===== config.mk =====
export PLATFORM = ihp-sg13g2
export DESIGN_NAME = ifetch
export DESIGN_NICKNAME = d
export VERILOG_FILES = /design/src/rtl/ifetch.sv
export SDC_FILE = /design/constraint.sdc
export NUM_CORES = 1
export LEC_CHECK = 0
export ABC_AREA = 1
export BUFFER_PORTS_ARGS = -buffer_cell sg13g2_buf_2
export CAP_MARGIN = 20
export CORE_UTILIZATION = 55
export CTS_CLUSTER_DIAMETER = 40
export DETAILED_ROUTE_END_ITERATION = 10
export PLACE_DENSITY = 0.81
export SLEW_MARGIN = 20
export SYNTH_ARGS = -nofsm -noshare
export SYNTH_HDL_FRONTEND = slang
export SYNTH_SLANG_ARGS = --single-unit

===== constraint.sdc =====
create_clock -name clk -period 2.38 [get_ports clk]
set_input_delay 0.119 -clock clk [delete_from_list [all_inputs] [get_ports clk]]
set_output_delay 0.119 -clock clk [all_outputs]
set_load 0.02 [all_outputs]

===== src/rtl/ifetch.sv =====
// Instruction fetch unit feeding decode through a 2-entry fetch queue.
// Define IFETCH_MISALIGN_EN to halt on misaligned redirects instead of truncating them.
`ifndef WIDTH
`define WIDTH 32
`endif

module ifetch #(
    parameter logic [`WIDTH-1:0] RESET_PC = '0,
    parameter int unsigned       FQ_DEPTH = 2
) (
    input  logic              clk,
    input  logic              rst,
    output logic [`WIDTH-3:0] imem_add,
    input  logic [`WIDTH-1:0] imem_data,
    input  logic              redirect_valid,
    input  logic [`WIDTH-1:0] redirect_pc,
    output logic              inst_valid,
    input  logic              inst_ready,
    output logic [`WIDTH-1:0] inst,
    output logic [`WIDTH-1:0] inst_pc,
    output logic              misalign_err
);

    localparam int unsigned PtrW   = $clog2(FQ_DEPTH);
    localparam int unsigned CountW = $clog2(FQ_DEPTH) + 1;

    typedef enum logic [1:0] {StBoot, StFetch, StHalt} state_e;

    state_e              state_q, state_d;
    logic [`WIDTH-1:0]   pc_q, pc_d;
    logic [CountW-1:0]   count_q, count_d;
    logic [PtrW-1:0]     rd_ptr_q, rd_ptr_d;
    logic [PtrW-1:0]     wr_ptr_q, wr_ptr_d;
    logic [`WIDTH-1:0]   pc_mem_q [FQ_DEPTH];
    logic [`WIDTH-1:0]   pc_mem_d [FQ_DEPTH];
    logic [`WIDTH-1:0]   inst_mem_q [FQ_DEPTH];
    logic [`WIDTH-1:0]   inst_mem_d [FQ_DEPTH];
    logic                push;
    logic                pop;
`ifdef IFETCH_MISALIGN_EN
    logic                misalign_q, misalign_d;
`endif

    assign imem_add   = pc_q[`WIDTH-1:2];
    assign inst_valid = (count_q != '0);
    assign pop        = inst_valid & inst_ready;
    // Gate head outputs so stale or post-reset storage never leaks out.
    assign inst       = inst_valid ? inst_mem_q[rd_ptr_q] : '0;
    assign inst_pc    = inst_valid ? pc_mem_q[rd_ptr_q] : '0;

    always_comb begin
        state_d    = state_q;
        pc_d       = pc_q;
        count_d    = count_q;
        rd_ptr_d   = rd_ptr_q;
        wr_ptr_d   = wr_ptr_q;
        pc_mem_d   = pc_mem_q;
        inst_mem_d = inst_mem_q;
        push       = 1'b0;
`ifdef IFETCH_MISALIGN_EN
        misalign_d = misalign_q;
`endif
        if (state_q != StHalt && redirect_valid) begin
            count_d  = '0;
            rd_ptr_d = '0;
            wr_ptr_d = '0;
`ifdef IFETCH_MISALIGN_EN
            if (redirect_pc[1:0] != 2'b00) begin
                misalign_d = 1'b1;
                state_d    = StHalt;
            end else begin
                pc_d    = redirect_pc;
                state_d = StFetch;
            end
`else
            pc_d    = redirect_pc & ~`WIDTH'(3);
            state_d = StFetch;
`endif
        end else begin
            // A same-cycle pop frees a slot, so a full queue can still accept.
            push = (state_q == StFetch) && ((count_q < CountW'(FQ_DEPTH)) || pop);
            if (state_q == StBoot) begin
                state_d = StFetch;
            end
            if (push) begin
                pc_mem_d[wr_ptr_q]   = pc_q;
                inst_mem_d[wr_ptr_q] = imem_data;
                wr_ptr_d             = wr_ptr_q + 1'b1;
                pc_d                 = pc_q + `WIDTH'(4);
            end
            if (pop) begin
                rd_ptr_d = rd_ptr_q + 1'b1;
            end
            count_d = count_q + CountW'(push) - CountW'(pop);
        end
    end

    always_ff @(posedge clk) begin
        if (rst) begin
            state_q    <= StBoot;
            pc_q       <= RESET_PC;
            count_q    <= '0;
            rd_ptr_q   <= '0;
            wr_ptr_q   <= '0;
`ifdef IFETCH_MISALIGN_EN
            misalign_q <= 1'b0;
`endif
        end else begin
            state_q    <= state_d;
            pc_q       <= pc_d;
            count_q    <= count_d;
            rd_ptr_q   <= rd_ptr_d;
            wr_ptr_q   <= wr_ptr_d;
`ifdef IFETCH_MISALIGN_EN
            misalign_q <= misalign_d;
`endif
        end
    end

    always_ff @(posedge clk) begin
        pc_mem_q   <= pc_mem_d;
        inst_mem_q <= inst_mem_d;
    end

`ifdef IFETCH_MISALIGN_EN
    assign misalign_err = misalign_q;
`else
    assign misalign_err = 1'b0;
`endif

endmodule

=== Yosys cells after proc, flatten, opt, wreduce, memory -nomap -nowiden ===
Cells that the tools add are included.

* Add/subtract/negate cells: 5
* Order comparisons: 4
* Multiplexer cells: 16
* Bitwise operators: 4
* Reductions and logical operators: 9

{| class="wikitable"
|+ Operator list
! cell !! number
|-
| two-way mux 32 bit || 11
|-
| bitwise mux 64 bit || 2
|-
| adder 32 x 3 -> 32 bit, second input constant || 1
|-
| demux 32 bit (select 1 bit) || 1
|-
| nonzero test 2 bit || 3
|-
| greater-or-equal comparator 2 bit, second input constant || 2
|-
| inverter 1 -> 2 bit || 2
|-
| adder 1 bit, second input constant || 2
|-
| adder 2 x 1 -> 2 bit || 1
|-
| logical AND 1 bit || 2
|-
| zero test 2 bit || 1
|-
| less-than comparator 2 x 1 -> 1 bit, second input constant || 1
|-
| less-than comparator 2 bit, second input constant || 1
|-
| two-way mux 1 bit || 2
|-
| AND reduction 2 bit || 1
|-
| OR reduction 2 bit || 1
|-
| subtractor 2 x 1 -> 2 bit || 1
|-
| AND 1 bit || 1
|-
| logical OR 1 bit || 1
|-
| inverter 1 bit || 1
|}

* Register bits after elaboration: 165
* Output and inout port bits: 96
* Logic and storage cells: 48

=== Longest topological paths before layout ===
Gate-level depths: netlist (run 1).

* Word-level depth: 6
* Gate-level depth with buffers: 16

=== Least setup slack after synthesis (run 1) ===
Ideal clock, no wire load.

* Path type: reg-to-reg
* Start point: register pc_q[3]
* End point: register pc_q[31]
* Arrival time: 2.169 ns
* Data required time: 2.254 ns
* Slack: 0.085 ns
* Stages on the path, launching flop included: 17
* Path buffers: 0
* Path through: dfrbpq_1 > nand2_2 > nor3_2 > nand4_1 > nor3_2 > nand4_1 > nor3_2 > nand4_1 > nor3_2 > nand3_1 > nor3_2 > nand3_1 > nor3_2 > nand2_2 > nand2_1 > nand3_1 > a21oi_1

* Word-level cells in the longest chain between the ends: 3

{| class="wikitable"
|+ RTL lines
! what !! line !! source
|-
| start: declaration || 30 || <nowiki>logic [`WIDTH-1:0] pc_q, pc_d;</nowiki>
|-
| start signal: assignment || 110 || <nowiki>pc_q <= pc_d;</nowiki>
|-
| adder 32 x 3 -> 32 bit || 89 || <nowiki>pc_d = pc_q + `WIDTH'(4);</nowiki>
|-
| two-way mux 32 bit || 85 || <nowiki>if (push) begin</nowiki>
|-
| two-way mux 32 bit || 63 || <nowiki>if (state_q != StHalt && redirect_valid) begin</nowiki>
|}

No other way between the ends. The select of a mux whose other input is x is not followed.
A chain may end at the register's enable or synchronous reset.

=== Worst setup path after layout (run 1) ===
* Start point: register pc_q[3]
* End point: register pc_q[8]

The elaborated chain is that of the path after synthesis.

==> key figures, run 1 <==
Clock network
  • Clock sink count: 159
  • Depth of the CTS H-tree: 5
  • CTS tree: done
  • Clock transition at path regs: 0.03 ns
  • Clock tree buffer depth: 3
  • Cts bufs inserted: between 40 and 50
  • Root buf cell: buf_8
  • Clock Latency Late Sink: 0.37 ns

Placed design
  • Dpl hpwl: 21610 um
  • Placed Instance Area: 16610 um2
  • Gp weighted congestion: 0.5227
  • IO Port Bufs: between 150 and 200

Logic synthesis
  • Mux cell area share after synthesis: 0%
  • Register bit total from synthesis: around 160
  • Post-synthesis instance total: about 910
  • Most common flop cell mapped by yosys: dfrbpq_1
  • Yosys warning count: 1
  • Largest family of logic cells by synthesized area: compound AO/OA/AOI/OAI gates
  • Post-synth cell types: 24
  • Xor/xnor cell area share of the yosys netlist: 0.2101%
  • Mapped cell area: 13820 um2
  • Sequential share of the synthesized area: 56.37%
  • Avg Cell Area, Syn: 15.14 um2
  • Compound-Gate Fraction of Synth Area: 21.21%
  • Post-synthesis simple-gate area fraction: 12.63%

Power
  • Final Power: 7.710 mW
  • Internal power: around 6.3 mW
  • Clk network pwr share: 37.4%
  • VDD IR-drop max: 8.658 mV
  • Sw Share: 18.07%
  • Power Dens Cells: 398.6 nW/um2
  • NetSw: 1.393 mW
  • Comb power frac: 8.1%
  • Leak: 472.3 nW
  • Seq pwr share: 54.5%

Floorplanning
  • Initial Utilization: about 56%
  • Ports: 164
  • Site row count: 41
  • Number of tapcells: 0
  • Die area: 37440 um2
  • DIE WIDTH: 193.5 um
  • Placeable Area: 24470 um2
  • Die height: between 150 and 200 um

Timing
  • Final Skew: 0.007126 ns
  • Slew Limit Fails: 0
  • Slew headroom: around 85%
  • Max-fanout violation count: 1
  • Crit share post-route: 103.6%
  • Crit path time final: 2.465 ns
  • RSZ-0062 raised after global routing: yes
  • Final Worst Setup Slack: -0.08515 ns
  • Hold Violations, Final: 0
  • Setup violators final: 5
  • FMAX: 405.7 MHz
  • Slew at the pin closest to its max-slew limit: 0.3885 ns

Routing
  • Routed wl Metal3: 12900 um
  • Post-route DRC: 0
  • Routed length on Metal2: 17350 um
  • Initial drt markers: 439
  • Via count: 7532
  • Via/cell ratio: 5.372
  • DR top layer: Metal4
  • Metal4 Routed Length: 1394 um
  • WL final: 31650 um
  • DRT antenna net count: 0
  • Initial DRT Pass Iterations: 5
  • Wirelength per Cell: 22.57 um

Run
  • Max Cap Viol: 0

Global route
  • Total track usage: 10.76%
  • First-pass GRT wire length: 47220 um
  • Initial antenna violation count: 0
  • Largest net degree at the start of global routing: 17
  • Via count of the first global-routing pass: 7428
  • Grt total ovfl: 0

Critical path
  • Top cell family by delay on the critical path: buffers and inverters
  • Slowest CP cell: dfrbpq_2
  • WS Path Type: reg2reg
  • CP Buf/Inv Count: 22
  • Crit path DAT: 2.70 ns
  • Crit path top cell by count: buf_1
  • CP Capture Type: flip-flop
  • Crit path max fanout: 4
  • CP required: about 2.6 ns
  • Largest stage delay, worst path: 0.20 ns
  • Worst setup SP type: flip-flop

Layout
  • Fill cell count: roughly 1000
  • Share of cells above drive strength 1: 17.12%
  • Commonest non-fill, non-tap cell in the layout: o21ai_1
  • Storage cell area: 7796 um2
  • # diodes: 0
  • Multi-input gate area: 4743 um2
  • Synthesis-to-finish area growth: 39.98%
  • Final #Nets: between 1k and 1.5k
  • Post-route cell area: 19340 um2
  • Most frequent cells in the layout: o21ai_1 (193), buf_2 (160), tiehi (159)

Run status
  • Violated checks: max-fanout violations, negative setup slack
  • Status: finished, violations left

Hold path
  • Worst hold path class: in2reg
==> worst register-to-register path, delay by kind of cell, from the launching register on <==
kind	cells	stage delay, ns
flops	1	0.20
compound gates	1	0.09
buf+inv	22	1.60
simple gates	6	0.46
==> through the flow <==
stage	cells	util, %	setup TNS (ns)	hold WS (ns)	setup slack (ns)
finish	1402	79.03	-0.2971	0.009699	-0.08515
global route	1402	79.03	-1.341	-0.01767	-0.2382
floorplan	1073	-	0	0.1884	0.08482
CTS	1371	77.88	0	0.004722	0.01436
detailed placement	1261	67.86	0	0.2812	0.009248
global placement	1261	67.86	0	0.2765	0.1159
==> path summary, 6_finish.rpt <==
| check | start | endpoint | slack [ns] | cells past startpoint |
|---|---|---|---|---|
| setup / recovery | pc_q[3] | pc_q[8] | -0.09 | 29 |
| hold / removal | redirect_pc[28] | pc_q[28] | 0.01 | 3 |
| setup reg to reg | pc_q[3] | pc_q[8] | -0.09 | 29 |
| hold reg to reg | pc_mem_q[54] | pc_mem_q[54] | 0.29 | 2 |
==> cell usage after synthesis, drive strengths merged, types with 2 or more instances <==
library cell / instances / area share, %
inv: 148 / 5.9
dfrbpq: 159 / 56
nand4: 3 / 0.24
nand3: 28 / 1.8
nor2: 16 / 0.84
o21ai: 193 / 13
nor3: 9 / 0.91
buf: 64 / 3.5
nand2: 162 / 8.6
xnor2: 2 / 0.21
a21oi: 95 / 6.2
a22oi: 28 / 2.2
==> sequential cells by signal, summed over array words and instances (netlist names) <==
name and flops:
rd_ptr_q 1, state_q 1, wr_ptr_q 1, pc_q 30
count_q 2, pc_mem_q 60, inst_mem_q 64
==> power groups by stage <==
| stage | logic [mW] | clock network, mW | registers, mW |
|---|---|---|---|
| 6_report | 0.628 | 2.88 | 4.20 |
| 5_1_grt | 0.704 | 3.02 | 4.22 |
| 4_1_cts | 0.606 | 2.90 | 4.19 |
| 3_5_place_dp | 0.541 | 0 | 4.22 |
| 3_3_place_gp | 0.524 | 0 | 4.21 |
| 2_1_floorplan | 0.352 | 0 | 4.20 |
==> layer usage <==
metal   vias up  global-route usage, %
Metal5        -                      0
Metal4        0                 0.2735
Metal3      222                  15.87
Metal2     3387                  28.21
Metal1     3923                      -
==> kinds of logic (layout without fill, tap and decap cells) <==
| family | after synthesis | in the layout |
|---|---|---|
| buffers and inverters | 212 | 541 |
| other | 2 | 162 |
| AND/OR/NAND/NOR | 221 | 221 |
| AO/OA/AOI/OAI | 317 | 317 |
| XOR/XNOR | 2 | 2 |
| flip-flops | 159 | 159 |
==> what timing repair did <==
action / CTS / global route
setup buffers: 4 / 34
hold endpoints to repair: 90 / 0
hold buffers: 56 / 0
pin swaps: 1 / 7
setup endpoints to repair: 4 / 6
gates resized for setup: 0 / 17
cloned: 0 / 0
==> area by class of cell <==
class | count | share of cell area [%]
tie | 162 | 6.078
clock inverter | 1 | 0.02814
sequential | 159 | 40.31
clock buffer | 49 | 7.776
inverter | 148 | 4.259
multi-input combinational | 540 | 24.52
timing repair buffer | 343 | 17.03
Power figures use the tool's default switching activity.
==> run 2: changes to the inputs <==
- CORE_ASPECT_RATIO: not set -> 0.6
- clock period: 2.38 -> 2.8 ns (I/O delays scaled with it)
==> run 2 against run 1 <==
The run ends with max-fanout violations unresolved. Power is 15% lower. Global-route usage down 0.33 points. Register-to-register slack better by 0.15 ns. Via count is 3.1% lower. Die area rose by 0.97%. Non-clock buffer count down 40. Combinational power decreased by 19%. Critical path depth shrank 7. Clock skew hardly changed. Flip-flop and latch count unchanged. Maximum frequency is 9.8% lower. Critical path type unchanged. Largest cell class unchanged. Highest routed layer unchanged.
==> key figures, run 2 (synthesis gave the netlist of run 1 again) <==
Routing
  • Routed wl Metal3: 13360 um
  • Initial DRT Pass Iterations: 4
  • Wirelength per Cell: 22.09 um
  • Post-route DRC: 0
  • Metal4 Routed Length: 1205 um
  • Initial drt markers: approximately 380
  • Via count: 7295
  • Via/cell ratio: 5.356
  • WL final: 30080 um
  • Routed length on Metal2: 15510 um
  • DRT antenna net count: 0

Power
  • Comb power frac: 7.8%
  • Internal power: 5.353 mW
  • Sw Share: 18.01%
  • VDD IR-drop max: 11.29 mV
  • Clk network pwr share: 37.6%
  • NetSw: between 1 and 1.5 mW
  • Leak: 489.6 nW
  • Final Power: between 6 and 7 mW
  • Power Dens Cells: 346.6 nW/um2
  • Seq pwr share: 54.6%

Timing
  • Max-fanout violation count: 1
  • Setup violators final: 0
  • Slew headroom: 81.27%
  • Final Skew: 0.006738 ns
  • Crit path time final: 2.732 ns
  • Slew Limit Fails: 0
  • Slew at the pin closest to its max-slew limit: 0.4696 ns
  • FMAX: between 300 and 400 MHz
  • Crit share post-route: 97.55%
  • RSZ-0062 raised after global routing: yes
  • Setup TNS Final: 0 ns
  • Hold Violations, Final: 0

Clock network
  • Clock tree buffer depth: 3
  • Cts bufs inserted: 49
  • Root buf cell: buf_8
  • CTS tree: done
  • Depth of the CTS H-tree: 5
  • Clock Latency Late Sink: approximately 0.37 ns
  • Clock transition at path regs: 0.03 ns
  • Clock sink count: between 150 and 200

Floorplanning
  • Site row count: 32
  • Initial Utilization: 56.00%
  • Number of tapcells: 0
  • Die height: 157.8 um
  • Ports: approximately 160
  • Placeable Area: 24680 um2
  • DIE WIDTH: 239.6 um
  • Die area: 37810 um2

Critical path
  • Crit path max fanout: 4
  • CP required: 3.04 ns
  • Worst Reg-to-Reg Cells: 22
  • CP Capture Type: flip-flop
  • Worst setup SP type: flip-flop
  • Crit path DAT: 2.97 ns
  • WS Path Type: reg2reg

Placed design
  • IO Port Bufs: 158
  • Gp weighted congestion: 0.5264
  • Dpl hpwl: around 22000 um
  • Placed Instance Area: 16530 um2

Layout
  • Most flop-heavy register: inst_mem_q
  • Share of cells above drive strength 1: roughly 17%
  • # diodes: 0
  • Most frequent cells in the layout: o21ai_1 (193), buf_2 (160), tiehi (159)
  • Multi-input gate area: about 4700 um2
  • Final #Nets: 1431
  • Storage cell area: roughly 7800 um2
  • Max reg flops: 64
  • Synthesis-to-finish area growth: 36.33%
  • Top flop regs: inst_mem_q: 64 flops, pc_mem_q: 60 flops, pc_q: 30 flops
  • Commonest non-fill, non-tap cell in the layout: o21ai_1
  • Post-route cell area: 18840 um2
  • Fill cell count: 1114

Global route
  • Via count of the first global-routing pass: about 7.3k
  • First-pass GRT wire length: 46270 um
  • Grt total ovfl: 0
  • Largest net degree at the start of global routing: 17
  • Initial antenna violation count: 0
  • Total track usage: 10.43%

Run status
  • Violated checks: max-fanout violations
  • Status: finished, violations left

Hold path
  • Hold Path Stages: 3
  • Worst hold path class: in2reg

Run
  • Max Cap Viol: 0
==> run 2: changes by cell type in the layout (fill, tap and decap cells not counted), sizes merged <==
cell	previous run	this run
dlygate4sd3	56	37
buf	336	315
==> run 2: worst max-delay path, stage by stage (launching register included) <==
cell and delay, ns:
dfrbpq_2 0.19, nand2_2 0.08, nor3_2 0.14, nand4_1 0.24
nor3_2 0.17, nand4_1 0.12, buf_2 0.11, nor3_2 0.13
nand4_1 0.13, buf_2 0.11, nor3_2 0.12, nand3_1 0.19
nor3_2 0.17, buf_1 0.10, buf_1 0.07, buf_1 0.07
buf_1 0.08, buf_1 0.07, buf_1 0.07, inv_1 0.05
nand2_1 0.04, nand3_1 0.08, a21oi_1 0.08
==> run 2: stage by stage <==
stage	instances	hold WS (ns)	utilization [%]	setup slack [ns]
after global routing	1362	0.002625	76.35	-0.1182
final	1362	0.02046	76.35	0.06846
after floorplan	1073	0.2094	-	0.5048
after detailed placement	1250	0.2810	66.98	0.07066
after global placement	1250	0.2776	66.98	0.2071
after CTS	1337	0.0006318	75.54	0.03254
==> run 2: what timing repair did <==
item	4_1_cts	5_1_grt
hold buffers	37	0
endpoints found under the setup margin	0	5
hold endpoints to repair	73	0
setup buffers	0	25
resized for setup	0	6
==> run 2: path summary, 6_finish.rpt <==
path | startpoint | slack, ns | endpoint
setup reg to reg | pc_q[2] | 0.07 | pc_q[25]
hold / removal | redirect_pc[13] | 0.02 | pc_q[13]
setup / recovery | pc_q[2] | 0.07 | pc_q[25]
hold reg to reg | inst_mem_q[28] | 0.29 | inst_mem_q[28]
==> run 2: power by group through the flow <==
stage / Sequential (mW) / Combinational [mW] / Clock [mW]
final: 3.57 / 0.510 / 2.45
after global routing: 3.59 / 0.576 / 2.58
after CTS: 3.57 / 0.500 / 2.47
after detailed placement: 3.59 / 0.462 / 0
after global placement: 3.58 / 0.446 / 0
after floorplan: 3.57 / 0.299 / 0
==> run 2: cell type report <==
| class | count | share of cell area (%) |
|---|---|---|
| clock inverter | 1 | 0.02889 |
| timing repair buffer | 303 | 15.00 |
| multi-input combinational | 540 | 25.00 |
| inverter | 148 | 4.363 |
| sequential | 159 | 41.39 |
| clock buffer | 49 | 7.984 |
| tie | 162 | 6.241 |
==> run 2: per-layer routing <==
layer	global-route usage (%)	part of all wire, %
Metal5	0	0
Metal3	16.56	44
Metal2	25.92	52
Metal4	0.5093	4.0
==> run 3: changes to the inputs <==
--- a/config.mk
+++ b/config.mk
@@ -19 +19,2 @@
 export SYNTH_SLANG_ARGS = --single-unit
+export TNS_END_PERCENT = 100
==> constraint.sdc (replaced) <==
create_clock -name clk -period 2.8 [get_ports clk]
set_input_delay 0.56 -clock clk [delete_from_list [all_inputs] [get_ports clk]]
set_output_delay 0.56 -clock clk [all_outputs]
set_load 0.02 [all_outputs]
==> run 3 against run 2 <==
The flow still finishes with violations (max-fanout violations). Non-clock buffer count decreased by 48. Clock power about the same. Combinational power decreased by 6.5%. Core utilization decreased by 2.7 points. Final cell count decreased by 3.5%. Worst hold slack improved by 0.27 ns. Power decreased by 0.58%. Count of clock-buffer cells in the layout unchanged. Via count decreased by 4.8%. Setup slack improved by 0.21 ns. Sequential power about the same. Flip-flop and latch count unchanged. Critical endpoint is now pc_q[31]. Largest cell class unchanged. Largest power group unchanged. Highest routed layer unchanged.
==> key figures, run 3 (synthesis gave the netlist of run 1 again) <==
Timing
  • Final Skew: slightly below 0.008 ns
  • Setup TNS Final: 0 ns
  • FMAX: approximately 400 MHz
  • Slew Limit Fails: 0
  • Setup violators final: 0
  • Hold Violations, Final: 0
  • Max-fanout violation count: 1
  • Crit path time final: roughly 2.5 ns
  • Crit share post-route: about 90%
  • Slew headroom: between 80 and 90%
  • Slew at the pin closest to its max-slew limit: approximately 0.44 ns
  • Hold_ws: around 0.29 ns
  • RSZ-0062 raised after global routing: no

Power
  • Final Power: 6.492 mW
  • Leak: 521.0 nW
  • Power Dens Cells: approximately 360 nW/um2
  • VDD IR-drop max: 7.090 mV

Clock network
  • Root buf cell: buf_8
  • Clock transition at path regs: 0.03 ns
  • CTS tree: done
  • Depth of the CTS H-tree: 5
  • Cts bufs inserted: 49
  • Clock Latency Late Sink: 0.37 ns
  • Cts repair resizes: 0
  • Clock tree buffer depth: 3
  • Hold buffer count at CTS: 0
  • Clock sink count: 159

Floorplanning
  • Die height: 157.8 um
  • Ports: 164
  • DIE WIDTH: 239.6 um
  • Die area: ~38000 um2
  • Site row count: 32
  • Number of tapcells: 0
  • Placeable Area: 24680 um2
  • Initial Utilization: approximately 56%

Global route
  • Total track usage: 10.22%
  • First-pass GRT wire length: between 40000 and 50000 um
  • Largest net degree at the start of global routing: 17
  • Initial antenna violation count: 0
  • Via count of the first global-routing pass: 7169
  • Grt total ovfl: 0

Routing
  • Metal4 Routed Length: 752 um
  • Routed wl Metal3: 12870 um
  • Initial drt markers: 378
  • Routed length on Metal2: 15280 um
  • DRT antenna net count: 0
  • Via count: roughly 6.9k
  • Via/cell ratio: 5.284
  • Wirelength per Cell: 21.99 um
  • WL final: 28900 um
  • Initial DRT Pass Iterations: 4
  • Post-route DRC: 0

Run status
  • Violated checks: max-fanout violations
  • Status: finished, violations left

Placed design
  • Gp weighted congestion: 0.5310
  • IO Port Bufs: 158
  • Dpl hpwl: 22100 um
  • Cells after DPL: 1258

Layout
  • Post-route insts no fill: 1314
  • Most flop-heavy register: inst_mem_q
  • Share of cells above drive strength 1: 17.73%
  • Synthesis-to-finish area growth: 31.49%
  • Most frequent cells in the layout: o21ai_1 (193), buf_2 (167), nand2_1 (159), dfrbpq_1 (159), tiehi (159)
  • Max reg flops: between 60 and 70
  • Commonest non-fill, non-tap cell in the layout: o21ai_1
  • # diodes: 0
  • Top flop regs: inst_mem_q: 64 flops, pc_mem_q: 60 flops, pc_q: 30 flops
  • Fill cell count: 1146
  • Final #Nets: 1383

Hold path
  • Worst hold path class: reg2reg
  • Hold Path Stages: 2

Critical path
  • Worst Reg-to-Reg Cells: 19
  • Worst reg2reg endpoint: pc_q[31]
  • CP Capture Point: pc_q[31]
  • Crit path launch: pc_q[3]
  • Worst reg2reg startpoint: pc_q[3]
  • WS Path Type: reg2reg
  • CP Capture Type: flip-flop
  • Crit path DAT: around 2.8 ns
  • CP required: 3.04 ns
  • R2R setup slack: 0.28 ns
  • Worst setup SP type: flip-flop
  • Crit path max fanout: 4

Run
  • Max Cap Viol: 0
[run 3: worst min-delay path by stage]
stage | slack (ns) | startpoint | endpoint
after global routing | 0.30 | inst_mem_q[62] | inst_mem_q[62]
after floorplan | 0.27 | inst_mem_q[0] | inst_mem_q[0]
final | 0.29 | inst_mem_q[21] | inst_mem_q[21]
after detailed placement | 0.28 | inst_mem_q[28] | inst_mem_q[28]
after global placement | 0.28 | inst_mem_q[3] | inst_mem_q[3]
after CTS | 0.29 | pc_mem_q[7] | pc_mem_q[7]
[run 3: power by group]
group | switching, mW | internal, mW
Sequential | 0.107 | 3.46
Combinational | 0.303 | 0.174
Clock | 0.757 | 1.69
Total | 1.17 | 5.33
[run 3: cell type report]
class | count | area [um2] | share of cell area [%]
repair buffers | 255 | 2168 | 11.93
tie cells | 162 | 1176 | 6.471
clock buffers | 49 | 1504 | 8.278
clock inverters | 1 | 5.443 | 0.02996
flip-flops and latches | 159 | 7789 | 42.87
multi-input cells | 540 | 4707 | 25.90
inverters | 148 | 820.1 | 4.514
[run 3: per-stage QoR]
stage | area [um2] | worst slack [ns] | util, %
finish | 18170 | 0.2770 | 73.63
global route | 18170 | 0.04747 | 73.63
CTS | 18120 | 0.05727 | 73.41
detailed placement | 16610 | 0.1398 | 67.29
global placement | 16610 | 0.2807 | 67.29
floorplan | 14980 | 0.5048 | -
[run 3: what timing repair did]
action | 4_1_cts | 5_1_grt
setup buffers | 0 | 6
endpoints found under the setup margin | 0 | 5
hold endpoints to repair | 0 | 0
[run 3: per-layer routing]
metal	up-vias	GRT usage, %	share of wire [%]
Metal1	3749	-	-
Metal2	3068	25.40	53
Metal3	126	16.51	45
Metal4	0	0.1455	2.6
Metal5	-	0	0
[run 3: critical path, stage by stage, from the launching register on]
cell and delay (ns):
dfrbpq_1 0.21, nand2_2 0.10, nor3_2 0.12, nand4_1 0.18
nor3_2 0.13, nand4_1 0.14, buf_2 0.13, nor3_2 0.11
nand4_1 0.12, buf_2 0.11, nor3_2 0.10, nand3_1 0.10
buf_4 0.10, nor3_2 0.11, nand3_1 0.20, nor3_2 0.17
nand2_2 0.08, nand2_1 0.04, nand3_1 0.07, a21oi_1 0.07
